$ cat src/rtl/fifo_sample_reader_pkg.sv
// Shared types for the FIFO drain side of the audio path.
// State encoding and default sample width.
package fifo_sample_reader_pkg;

    localparam int unsigned DATA_WIDTH = 16;

    typedef enum logic [1:0] {
        IDLE    = 2'd0,
        READ    = 2'd1,
        CAPTURE = 2'd2,
        OUTPUT  = 2'd3
    } state_e;

endpackage

$ cat src/rtl/sample_tick_gen.sv
// Sample-period divider: one-cycle tick every CLK_DIV clocks.
// Held at zero while disabled so a restart is a full period.
module sample_tick_gen #(
    parameter int unsigned CLK_DIV = 2268
) (
    input  logic clk,
    input  logic reset,
    input  logic i_enable,
    output logic o_tick
);

    localparam int unsigned W = $clog2(CLK_DIV);
    localparam logic [W-1:0] LAST = W'(CLK_DIV - 1);

    logic [W-1:0] div_q;
    logic [W-1:0] div_d;

    assign o_tick = i_enable && (div_q == LAST);

    always_comb begin
        div_d = div_q + 1'b1;
        if (!i_enable || o_tick) begin
            div_d = '0;
        end
    end

    always_ff @(posedge clk or negedge reset) begin
        if (!reset) begin
            div_q <= '0;
        end else begin
            div_q <= div_d;
        end
    end

endmodule

$ cat src/rtl/fifo_sample_reader.sv
// Drains one sample per tick from the mixer FIFO to the DAC.
// Underflow repeats the last sample or sends silence.
module fifo_sample_reader
    import fifo_sample_reader_pkg::*;
#(
    parameter int unsigned data_width = DATA_WIDTH,
    parameter int unsigned clk_div    = 2268,
    parameter bit          hold_last  = 1'b1,
    parameter int unsigned cnt_width  = 8
) (
    input  logic                  clk,
    input  logic                  reset,
    input  logic                  i_enable,
    input  logic                  i_fifo_empty,
    input  logic [data_width-1:0] i_fifo_data,
    output logic                  o_fifo_rd_en,
    output logic [data_width-1:0] o_sample,
    output logic                  o_sample_valid,
    input  logic                  i_dac_ready,
    output logic                  o_underflow,
    output logic [cnt_width-1:0]  o_underflow_cnt,
    output logic [cnt_width-1:0]  o_overrun_cnt
);

    logic tick;

    state_e                state_q, state_d;
    logic                  rd_en_q, rd_en_d;
    logic [data_width-1:0] sample_q, sample_d;
    logic [data_width-1:0] last_q, last_d;
    logic                  valid_q, valid_d;
    logic                  unf_q, unf_d;
    logic [cnt_width-1:0]  unf_cnt_q, unf_cnt_d;
    logic [cnt_width-1:0]  ovr_cnt_q, ovr_cnt_d;

    sample_tick_gen #(
        .CLK_DIV(clk_div)
    ) u_tick (
        .clk     (clk),
        .reset   (reset),
        .i_enable(i_enable),
        .o_tick  (tick)
    );

    always_comb begin
        state_d   = state_q;
        rd_en_d   = 1'b0;
        sample_d  = sample_q;
        last_d    = last_q;
        valid_d   = valid_q;
        unf_d     = 1'b0;
        unf_cnt_d = unf_cnt_q;
        ovr_cnt_d = ovr_cnt_q;
        unique case (state_q)
            IDLE: begin
                if (tick && !i_fifo_empty) begin
                    state_d = READ;
                    rd_en_d = 1'b1;
                end else if (tick) begin
                    state_d  = OUTPUT;
                    sample_d = hold_last ? last_q : '0;
                    valid_d  = 1'b1;
                    unf_d    = 1'b1;
                    if (unf_cnt_q != '1) begin
                        unf_cnt_d = unf_cnt_q + 1'b1;
                    end
                end
            end
            READ: begin
                state_d = CAPTURE;
            end
            CAPTURE: begin
                sample_d = i_fifo_data;
                last_d   = i_fifo_data;
                valid_d  = 1'b1;
                state_d  = OUTPUT;
            end
            OUTPUT: begin
                if (i_dac_ready) begin
                    valid_d = 1'b0;
                    state_d = IDLE;
                end
            end
            default: begin
                state_d = IDLE;
            end
        endcase
        // A tick that finds the sequencer busy is lost, not queued.
        if (tick && state_q != IDLE && ovr_cnt_q != '1) begin
            ovr_cnt_d = ovr_cnt_q + 1'b1;
        end
    end

    always_ff @(posedge clk or negedge reset) begin
        if (!reset) begin
            state_q   <= IDLE;
            rd_en_q   <= 1'b0;
            sample_q  <= '0;
            last_q    <= '0;
            valid_q   <= 1'b0;
            unf_q     <= 1'b0;
            unf_cnt_q <= '0;
            ovr_cnt_q <= '0;
        end else begin
            state_q   <= state_d;
            rd_en_q   <= rd_en_d;
            sample_q  <= sample_d;
            last_q    <= last_d;
            valid_q   <= valid_d;
            unf_q     <= unf_d;
            unf_cnt_q <= unf_cnt_d;
            ovr_cnt_q <= ovr_cnt_d;
        end
    end

    assign o_fifo_rd_en    = rd_en_q;
    assign o_sample        = sample_q;
    assign o_sample_valid  = valid_q;
    assign o_underflow     = unf_q;
    assign o_underflow_cnt = unf_cnt_q;
    assign o_overrun_cnt   = ovr_cnt_q;

endmodule

$ cat config.mk
export PLATFORM = ihp-sg13g2
export DESIGN_NAME = fifo_sample_reader
export DESIGN_NICKNAME = d
export VERILOG_FILES = /design/src/rtl/fifo_sample_reader_pkg.sv /design/src/rtl/sample_tick_gen.sv /design/src/rtl/fifo_sample_reader.sv
export SDC_FILE = /design/constraint.sdc
export NUM_CORES = 1
export LEC_CHECK = 0
export ABC_CLOCK_PERIOD_IN_PS = 1700
export BUFFER_PORTS_ARGS = -buffer_cell sg13g2_buf_2
export CORE_ASPECT_RATIO = 2
export CORE_MARGIN = 25
export CORE_UTILIZATION = 54
export CTS_CLUSTER_DIAMETER = 40
export DETAILED_ROUTE_END_ITERATION = 16
export GPL_TIMING_DRIVEN = 0
export PLACE_DENSITY = 0.81
export SYNTH_ARGS = -nofsm -noshare
export SYNTH_HDL_FRONTEND = slang
export SYNTH_SLANG_ARGS = --single-unit
$ cat constraint.sdc
create_clock -name clk -period 1.7 [get_ports clk]
set_input_delay 0.17 -clock clk [delete_from_list [all_inputs] [get_ports clk]]
set_output_delay 0.17 -clock clk [all_outputs]
set_load 0.005 [all_outputs]
; ---- Yosys cells after proc, flatten, opt, wreduce, memory -nomap -nowiden
; Cells that the tools add are included.
[word_totals]
register_bits = 65
input_bits = 21
output_inout_bits = 35
word_cells = 55
[op_classes]
addsub = 3
eq_ne = 10
mux = 17
bitwise_logic = 1
reduce_logical = 15
[op_table]
columns = operator, count
row1 = two-way mux 16 bit, 2
row2 = one-hot mux 16 bit (2 select lines), 1
row3 = adder 8 x 1 -> 8 bit (second input constant), 2
row4 = inequality test 8 bit (second input constant), 2
row5 = adder 12 x 1 -> 12 bit (second input constant), 1
row6 = equality test 12 bit (second input constant), 1
row7 = two-way mux 12 bit, 1
row8 = two-way mux 1 bit, 8
row9 = one-hot mux 2 bit (4 select lines), 1
row10 = AND reduction 4 bit, 2
row11 = two-way mux 2 bit, 3
row12 = inequality test 2 bit (second input constant), 3
row13 = equality test 2 bit (second input constant), 2
row14 = logical AND 1 bit, 4
row15 = nonzero test 2 bit, 2
row16 = inequality test 3 bit (second input constant), 1
row17 = one-hot mux 1 bit (3 select lines), 1
row18 = AND reduction 3 bit, 1
row19 = nonzero test 3 bit, 1
row20 = equality test 2 x 1 -> 1 bit (second input constant), 1
row21 = zero test 1 bit, 2
row22 = zero test 2 bit, 1
row23 = AND reduction 2 bit, 1
row24 = logical OR 1 bit, 1
row25 = NOT 1 bit, 1

; ---- Logic depth before layout (Yosys ltp)
; Gate-level depths: netlist (run 1).
[depth]
word_depth = 5
ltp_mapped = 7
depth_no_buf = 5

; ---- Hierarchy
; Synthesis (run 1) repeated with hierarchy kept, for this count alone.
[unflattened]
hier_cells = 233
area_unflattened_um2 = 5180.0
[modules_own_cells]
columns = mod, instances, cells_per_inst, area_each_um2, seq_area_each_um2
row1 = fifo_sample_reader, 1, 167, 4057.0, 2596.4
row2 = sample_tick_gen, 1, 66, 1123.0, 587.9

; ---- Worst setup path after synthesis (run 1)
; Ideal clock, no wire load.
[synth_timing]
path_type = flip-flop to flip-flop
startpoint = reg u_tick.div_q[0]
endpoint = reg sample_q[10] (netlist: o_sample[10])
setup_ps = 122
arrival_ps = 1221
t_required_ps = 1578
slack_ps = 358
stages_incl_launch_ff = 8
path_buffers = 2
period_less_slack_ps = 1342
cell_sequence = dfrbpq_1 > nand4_1 > nor4_2 > nand3_1 > o21ai_1 > buf_8 > buf_16 > mux2_1
[synth_between]
elab_chain_cells = 5
word_cells_on_any_way = 6
cone_classes = eq/ne: 3 / reduce/logical: 3
[synth_rtl]
columns = element, line
row1 = start: declaration, sample_tick_gen.sv:15  ; logic [W-1:0] div_q;
row2 = start signal: assignment, sample_tick_gen.sv:31  ; div_q <= div_d;
row3 = equality test 12 bit *, sample_tick_gen.sv:18  ; assign o_tick = i_enable && (div_q == LAST);
row4 = logical AND 1 bit *, sample_tick_gen.sv:18
row5 = logical AND 1 bit, fifo_sample_reader.sv:56  ; if (tick && !i_fifo_empty) begin
row6 = inequality test 2 bit (no line), n/a
row7 = AND reduction 3 bit (no line) *, n/a
row8 = end signal: assignment, fifo_sample_reader.sv:107  ; sample_q <= sample_d;
row9 = end: declaration, fifo_sample_reader.sv:29  ; logic [data_width-1:0] sample_q, sample_d;
; Every way passes the cells marked *; elsewhere a longest branch is shown, timed or not.
; A chain may end at the register's enable or synchronous reset.

; ---- Worst setup path after layout (run 1)
[layout_timing]
startpoint = reg u_tick.div_q[0]
endpoint = reg sample_q[12] (netlist: o_sample[12])
; The elaborated chain is that of the path after synthesis.

==> metrics.txt, run 1 <==
R2R setup slack 0.10 ns; synth top area cells dfrbpq_1 65%, mux2_1 13%, xnor2_1 3.5%; # DRC 0; failing checks fanout limit; number of global-route vias before repair 1920; Main synth FF type dfrbpq_1; post-DP HPWL 6318 um; wirelength, routed 8219 um; Req. time, crit path 1.91 ns; maximum VDD drop 0.004067 V; H-tree level count 4; CP Class flip-flop to flip-flop; max-fanout violation count 1; clk sinks 65; CP startpoint kind flip-flop; Post-Syn Area 0.004917 mm2; max layer used Metal4; Layout Nets 313; top post-synthesis cells by count 65 x dfrbpq_1, 34 x mux2_1, 14 x nand2_1; WP data arrival 1.80 ns; Fin. Hold Viols 0; CTS tree built; r2r startpoint u_tick.div_q[0]; Worst Slack Setup Final 0.1032 ns; Horiz. Die Dim 117.5 um; critical path peak fanout 8; Worst-Skew Late Latency 0.32 ns; minimum clock period 1.597 ns; net count after synthesis 222; sequential-to-total area share from yosys stat 0.6476; drt wl/cell 26.95 um; skew final 0.003467 ns; P_leak 216.3 nW; Slew Viols, Final 0; WL Metal3 3194 um; first-pass GRT wire length 13150 um; Distinct cells, synth 23; share of Yosys cell area claimed by the top area cell type 0.6476; Filler cells 405; Clock Tree Buf Depth 2; Inserted Clock Buffers 17; Port Buffer Count 55; Buf/Inv on CP 3; CP cell instances nand4_1 > nor4_2 > nand3_1 > o21ai_1 > buf_8 > buf_16 > buf_2 > mux2_1; Metal4 WL 49 um; grt ovf 0; tap cells 0; Total Power 4.886 mW; setup_tns 0 ns; gr usage total 0.05632; Synthesis Warnings 1; ANT cells 0; fmax 626.2 MHz; worst-margin pin slew 0.2951 ns; Die ar. 0.02173 mm2; Via density 5.793; DR pass1 iterations 4; total core area 0.008827 mm2; slowest stage cell, crit path dfrbpq_1; worst min-delay path startpoint i_enable; Gate Count Post-Synth 201; # IOs 56; Rows 35; Iter 0 DRT Violations 98; GPL Wtd Cong 0.5163; initial antenna violation count 0; Root Buffer buf_4; syn_area_per_cell 24.46 um2; Slew headroom 0.8823; clock-pin slew on the worst setup and hold paths 0.03 ns; Synth-to-Final Area Change 22.51%; Yosys top cell by area dfrbpq_1; share of layout cells above drive strength 1 0.2525; Final Cycle Share 0.9393; Power Dens Cells 811.2 mW/mm2; final setup fails 0; delay-heaviest family, CP simple AND/OR/NAND/NOR gates; Worst Setup End Kind flip-flop; WL Metal2 4975 um; CP startpoint u_tick.div_q[0]; Antenna Violating Nets Remaining 0; count leader, synth dfrbpq_1; initial core utilization 0.5570; Final Util 0.6824; post-synthesis register bit count 65; Max Cap Viol 0; Worst Hold Class input pin to flip-flop; status finished, violations left; Die H 185.0 um; pre-CTS setup slack -0.1375 ns; via count 1767; maximum number of pins on one net before global-route repair 17; unrepaired setup endpoints after global routing false; max incr delay on CP 0.24 ns
-- kinds of logic after synthesis --
group,after synthesis,share of synthesized area
AOI/OAI and AO/OA,8,0.01696
muxes,34,0.1255
and+or+nand+nor,64,0.1210
buffers and inverters,7,0.02103
xor gates and xnor gates,23,0.06790
DFF,65,0.6476
-- flip-flops by register name, summed over array words and instances (netlist names) --
name,flops
state_q,2
o_underflow,1
o_underflow_cnt,8
o_sample_valid,1
o_overrun_cnt,8
last_q,16
o_fifo_rd_en,1
o_sample,16
u_tick.div_q,12
-- worst paths after layout --
check                      depth (start not counted)                 end
max in group asynchronous                          4         o_sample[6]
max                                                8        o_sample[12]
min reg2reg                                        1  o_underflow_cnt[3]
max reg2reg                                        8        o_sample[12]
min                                                2     u_tick.div_q[0]
min in group asynchronous                          3     u_tick.div_q[3]
-- through the flow --
step / instances / instance area, um2 / hold WS, ns
floorplan: 201 / 4917 / 0.2287
global placement: 256 / 5416 / 0.2796
detailed placement: 270 / 5518 / 0.2876
CTS: 305 / 6022 / 0.01965
global route: 305 / 6024 / 0.01342
finish: 305 / 6024 / 0.03282
-- cells in the final DEF, fill, tap and decap left out --
cell type and count:
buf_4 1, mux2_1 34, and4_1 5, buf_1 19
nand4_1 6, nor4_2 2, nor2_1 13, dfrbpq_1 65
or2_1 1, buf_2 56, xor2_1 11, a21oi_1 2
nand2_1 14, o21ai_1 2, a22oi_1 2, nand2b_1 5
buf_16 1, nor2b_1 1, dlygate4sd3_1 1, a21o_1 2
xnor2_1 12, buf_8 17, and2_1 3, nor3_1 5
nand3_1 9, inv_1 16
-- what timing repair did --
action / CTS / global route
endpoints found under the setup margin: 8 / 8
hold buffers: 1 / 0
resized for setup: 0 / 1
hold endpoints to repair: 1 / 0
pin swaps: 2 / 0
setup buffers: 2 / 0
-- power by group --
| part | switching (mW) | internal (mW) | total (mW) |
|---|---|---|---|
| logic | 0.343 | 0.586 | 0.929 |
| clock network | 0.442 | 0.734 | 1.18 |
| registers | 0.119 | 2.66 | 2.78 |
-- final cells by class --
cell class | count | area [um2] | area share
plain buffers | 6 | 97.98 | 0.01627
clock buffers | 17 | 391.9 | 0.06506
clock inverters | 15 | 81.65 | 0.01355
inverters | 1 | 5.443 | 0.0009036
multi-input cells | 129 | 1629 | 0.2705
flip-flops and latches | 65 | 3184 | 0.5286
repair buffers | 72 | 633.2 | 0.1051
-- layer usage --
metal / GRT usage / vias to the layer above
Metal5: 0 / -
Metal4: 0 / 0
Metal3: 0.07870 / 16
Metal2: 0.1566 / 803
Metal1: - / 948
No activity file was read; power rests on OpenSTA's default activity.
==> run 2: changes to the inputs <==
Settings changed: CORE_UTILIZATION 54 to 55, CTS_BUF_LIST set to sg13g2_buf_4 sg13g2_buf_8, PLACE_DENSITY 0.81 to 0.82.
==> metrics.txt, run 2 (synthesized netlist as in run 1, its figures left out) <==
max incr delay on CP 0.24 ns (about the same); WL Metal3 3330 um (was 3194 um); minimum clock period 1.574 ns (was 1.597 ns); initial core utilization 0.5776 (was 0.5570); Metal4 WL 196 um (was 49 um); Power Dens Cells 809.6 mW/mm2 (was 811.2 mW/mm2); share of layout cells above drive strength 1 0.2549 (was 0.2525); Horiz. Die Dim 116.9 um (was 117.5 um); pre-CTS setup slack -0.1420 ns (was -0.1375 ns); GPL Wtd Cong 0.5260 (was 0.5163); Die ar. 0.02147 mm2 (was 0.02173 mm2); CP cell instances nand4_1 > buf_2 > nor4_2 > nand3_1 > o21ai_1 > buf_8 > buf_16 > buf_2 > mux2_1 (was nand4_1 > nor4_2 > nand3_1 > o21ai_1 > buf_8 > buf_16 > buf_2 > mux2_1); Worst Setup End Kind flip-flop (unchanged); Filler cells 371 (was 405); maximum number of pins on one net before global-route repair 17 (unchanged); Root Buffer buf_4 (unchanged); ANT cells 0 (unchanged); grt ovf 0 (unchanged); H-tree level count 4 (unchanged); critical path peak fanout 8 (unchanged); delay-heaviest family, CP buffers and inverters (was simple AND/OR/NAND/NOR gates); wirelength, routed 8591 um (was 8219 um); skew final 0.004908 ns (was 0.003467 ns); WP data arrival 1.79 ns (was 1.80 ns); Req. time, crit path 1.91 ns (about the same); fmax 635.4 MHz (was 626.2 MHz); total core area 0.008513 mm2 (was 0.008827 mm2); initial antenna violation count 0 (unchanged); Worst Slack Setup Final 0.1262 ns (was 0.1032 ns); CP Class flip-flop to flip-flop (unchanged); Via density 5.954 (was 5.793); Max Cap Viol 0 (unchanged); maximum VDD drop 0.002393 V (was 0.004067 V); Buf/Inv on CP 4 (was 3); status finished, violations left (unchanged); Layout Nets 314 (was 313); P_leak 197.8 nW (was 216.3 nW); clock-pin slew on the worst setup and hold paths 0.03 ns (about the same); Synth-to-Final Area Change 22.88% (was 22.51%); slowest stage cell, crit path dfrbpq_1 (unchanged); Worst-Skew Late Latency 0.33 ns (was 0.32 ns); first-pass GRT wire length 13600 um (was 13150 um); most common cell after layout, fill and taps aside dfrbpq_1 (unchanged); Slew Viols, Final 0 (unchanged); gr usage total 0.05984 (was 0.05632); Inserted Clock Buffers 17 (unchanged); via count 1822 (was 1767); Slew headroom 0.8840 (was 0.8823); number of global-route vias before repair 1967 (was 1920); failing checks fanout limit (unchanged); post-DP HPWL 6525 um (was 6318 um); CTS tree built (unchanged); # IOs 56 (unchanged); CP startpoint kind flip-flop (unchanged); clk sinks 65 (unchanged); Worst Hold Class input pin to flip-flop (unchanged); Clock Tree Buf Depth 2 (unchanged); Port Buffer Count 55 (unchanged); tap cells 0 (unchanged); leading cell types in the layout, fill and taps excluded 65 x dfrbpq_1, 57 x buf_2, 34 x mux2_1 (was 65 x dfrbpq_1, 56 x buf_2, 34 x mux2_1); Fin. Hold Viols 0 (unchanged); WL Metal2 5065 um (was 4975 um); Final Cycle Share 0.9258 (was 0.9393); worst-margin pin slew 0.2910 ns (was 0.2951 ns); max-fanout violation count 1 (unchanged); DR pass1 iterations 4 (unchanged); Iter 0 DRT Violations 89 (was 98); final setup fails 0 (unchanged); setup_tns 0 ns (unchanged); most frequent CP cell buf_2; Antenna Violating Nets Remaining 0 (unchanged); Rows 34 (was 35); drt wl/cell 28.08 um (was 26.95 um); Die H 183.7 um (was 185.0 um); # DRC 0 (unchanged)
[run 2: cell types whose count changed in the layout (fill, tap and decap cells not counted)]
cell           change
buf_1              -1
buf_2              +1
dlygate4sd3_1      +1
[run 2: through the flow]
stage | util | area (um2) | total power, mW | std cells | hold WS, ns
2_1_floorplan | - | 4917 | 3.404 | 201 | 0.2287
3_3_place_gp | 0.6362 | 5416 | 3.692 | 256 | 0.2802
3_5_place_dp | 0.6473 | 5510 | 3.745 | 269 | 0.2834
4_1_cts | 0.7059 | 6009 | 4.932 | 303 | 0.002100
5_1_grt | 0.7097 | 6042 | 5.097 | 306 | 0.02607
6_report | 0.7097 | 6042 | 4.892 | 306 | 0.05069
[run 2: power breakdown]
| group | switching (mW) | internal (mW) | total (mW) |
|---|---|---|---|
| clock | 0.440 | 0.734 | 1.17 |
| combinational | 0.346 | 0.587 | 0.933 |
| sequential | 0.122 | 2.66 | 2.78 |
[run 2: repair_timing]
item,in CTS,in global routing
hold buffers,1,1
setup buffers,1,2
setup endpoints to repair,8,8
gates resized for setup,1,0
pin swaps,1,2
hold endpoints to repair,1,2
[run 2: area by class of cell]
cell class / count / area [um2] / share of cell area
clock inverter: 15 / 81.65 / 0.01351
clock buffer: 17 / 391.9 / 0.06486
inverter: 1 / 5.443 / 0.0009009
buffer: 6 / 97.98 / 0.01622
multi-input combinational: 129 / 1629 / 0.2697
timing repair buffer: 73 / 651.4 / 0.1078
sequential: 65 / 3184 / 0.5270
[run 2: tightest hold or removal path: cells and delay by family]
kind | cells | cell delay (ns)
AND/OR/NAND/NOR | 1 | 0.07
AO/OA/AOI/OAI | 1 | 0.04
buffers and inverters | 1 | 0.06
[run 2: path summary, 6_finish.rpt]
check,slack [ns],to,startpoint,depth (start not counted)
worst max-delay path,0.13,o_sample[13],u_tick.div_q[0],9
worst min-delay path,0.05,state_q[0],i_dac_ready,3
worst max register to register,0.13,o_sample[13],u_tick.div_q[0],9
worst min register to register,0.29,o_overrun_cnt[5],o_overrun_cnt[5],1
max in group asynchronous,0.91,last_q[5],reset,4
min in group asynchronous,0.16,o_underflow_cnt[2],reset,2
[run 2: per-layer routing]
metal / track usage / share of wire
Metal2: 0.1701 / 0.59
Metal4: 0.001531 / 0.023
Metal5: 0 / 0
Metal3: 0.07941 / 0.39
==> run 3: changes to the inputs <==
Settings changed: CORE_ASPECT_RATIO 2 to 1.75.
==> metrics.txt, run 3 (synthesized netlist as in run 1, its figures left out) <==
worst-margin pin slew 0.2919 ns (was 0.2910 ns); clk sinks 65 (unchanged); Final Util 0.7068 (was 0.7097); maximum number of pins on one net before global-route repair 17 (unchanged); slowest stage cell, crit path dfrbpq_1 (unchanged); fmax 626.6 MHz (was 635.4 MHz); Via density 5.787 (was 5.954); GPL Wtd Cong 0.5405 (was 0.5260); initial antenna violation count 0 (unchanged); Antenna Violating Nets Remaining 0 (unchanged); Worst-Skew Late Latency 0.33 ns (about the same); Port Buffer Count 55 (unchanged); Final Cycle Share 0.9388 (was 0.9258); CP cell instances nand4_1 > nor4_2 > nand3_1 > o21ai_1 > buf_8 > buf_16 > buf_2 > mux2_1 (was nand4_1 > buf_2 > nor4_2 > nand3_1 > o21ai_1 > buf_8 > buf_16 > buf_2 > mux2_1); initial core utilization 0.5761 (was 0.5776); delay-heaviest family, CP simple AND/OR/NAND/NOR gates (was buffers and inverters); Req. time, crit path 1.91 ns (about the same); max incr delay on CP 0.24 ns (about the same); Power Dens Cells 810.0 mW/mm2 (was 809.6 mW/mm2); Rows 32 (was 34); CP Class flip-flop to flip-flop (unchanged); tap cells 0 (unchanged); Root Buffer buf_4 (unchanged); WHS Path Cells 3 (unchanged); Fin. Hold Viols 0 (unchanged); most common cell after layout, fill and taps aside dfrbpq_1 (unchanged); max-fanout violation count 1 (unchanged); R2R setup slack 0.10 ns (was 0.13 ns); Die ar. 0.02127 mm2 (was 0.02147 mm2); Clock Tree Buf Depth 2 (unchanged); WP data arrival 1.81 ns (was 1.79 ns); ANT cells 0 (unchanged); DR pass1 iterations 4 (unchanged); worst r2r path cells 8 (was 9); share of layout cells above drive strength 1 0.2525 (was 0.2549); number of global-route vias before repair 1888 (was 1967); clock-pin slew on the worst setup and hold paths 0.03 ns (about the same); first-pass GRT wire length 12560 um (was 13600 um); drt wl/cell 27.02 um (was 28.08 um); Die H 175.1 um (was 183.7 um); r2r startpoint u_tick.div_q[0] (unchanged); unrepaired setup endpoints after global routing false; final setup fails 0 (unchanged); Slew Viols, Final 0 (unchanged); Hold WS 0.04228 ns (was 0.05069 ns); leading cell types in the layout, fill and taps excluded 65 x dfrbpq_1, 56 x buf_2, 34 x mux2_1 (was 65 x dfrbpq_1, 57 x buf_2, 34 x mux2_1); minimum clock period 1.596 ns (was 1.574 ns); CTS tree built (unchanged); Worst Setup End Kind flip-flop (unchanged); Iter 0 DRT Violations 104 (was 89); Worst Hold Path EP state_q[0] (unchanged); # IOs 56 (unchanged); wirelength, routed 8240 um (was 8591 um); maximum VDD drop 0.006158 V (was 0.002393 V); Max Cap Viol 0 (unchanged); Synth-to-Final Area Change 22.69% (was 22.88%); status finished, violations left (unchanged); grt ovf 0 (unchanged); worst min-delay path startpoint i_dac_ready (unchanged); post-DP HPWL 6203 um (was 6525 um); Buf/Inv on CP 3 (was 4); gr usage total 0.05679 (was 0.05984); Horiz. Die Dim 121.5 um (was 116.9 um); skew final 0.003814 ns (was 0.004908 ns); via count 1765 (was 1822); H-tree level count 4 (unchanged); # DRC 0 (unchanged); Worst Hold Class input pin to flip-flop (unchanged); Reg-to-Reg End o_sample[13] (unchanged); Slew headroom 0.8836 (was 0.8840); critical path peak fanout 8 (unchanged); setup_tns 0 ns (unchanged); P_leak 202.0 nW (was 197.8 nW); Inserted Clock Buffers 17 (unchanged); Total Power 4.887 mW (was 4.892 mW); Layout Nets 313 (was 314); failing checks fanout limit (unchanged); CP startpoint kind flip-flop (unchanged); total core area 0.008535 mm2 (was 0.008513 mm2)
run 3: stage by stage:
stage	setup WS (ns)	instance area, um2	cells
after floorplan	0.3576	4917	201
after global placement	0.1232	5416	256
after detailed placement	-0.1751	5510	269
after CTS	0.08471	6033	305
after global routing	0.006207	6033	305
final	0.1040	6033	305
run 3: layout make-up:
| type | count | area (um2) |
|---|---|---|
| multi-input combinational | 129 | 1629 |
| clock buffer | 17 | 391.9 |
| buffer | 6 | 97.98 |
| inverter | 1 | 5.443 |
| timing repair buffer | 72 | 642.3 |
| fill | 359 | 2502 |
| sequential | 65 | 3184 |
| clock inverter | 15 | 81.65 |
run 3: worst reg2reg max path, stage by stage (launching register included):
cell and delay [ns]:
dfrbpq_1 0.24, nand4_1 0.22, nor4_2 0.17, nand3_1 0.14, o21ai_1 0.17, buf_8 0.13
buf_16 0.08, buf_2 0.14, mux2_1 0.19
run 3: what timing repair did:
action                                  CTS  global route
cloned                                    0             0
endpoints found under the hold margin     2             0
endpoints found under the setup margin    8             1
pin swaps                                 2             1
hold buffers                              2             0
setup buffers                             2             0
gates resized for setup                   1             0
run 3: how the worst max path moves through the flow:
stage | startpoint | to | slack [ns] | depth (start not counted)
2_1_floorplan | u_tick.div_q[0] | o_sample[10] | 0.36 | 7
3_3_place_gp | u_tick.div_q[0] | o_sample[5] | 0.12 | 7
3_5_place_dp | u_tick.div_q[0] | o_sample[13] | -0.18 | 8
4_1_cts | u_tick.div_q[0] | o_sample[14] | 0.08 | 8
5_1_grt | u_tick.div_q[1] | o_sample[14] | 0.006 | 8
6_report | u_tick.div_q[0] | o_sample[13] | 0.10 | 8
run 3: report_power, final:
part | internal, mW | total [mW] | switching [mW]
clock | 0.734 | 1.17 | 0.435
combinational | 0.587 | 0.936 | 0.349
sequential | 2.66 | 2.78 | 0.119
total | 3.98 | 4.89 | 0.903
run 3: layer usage:
layer,wire [um],track usage,vias to the layer above
Metal2,4642,0.1458,798
Metal1,-,-,945
Metal3,3541,0.08672,22
Metal5,0,0,-
Metal4,56,0,0
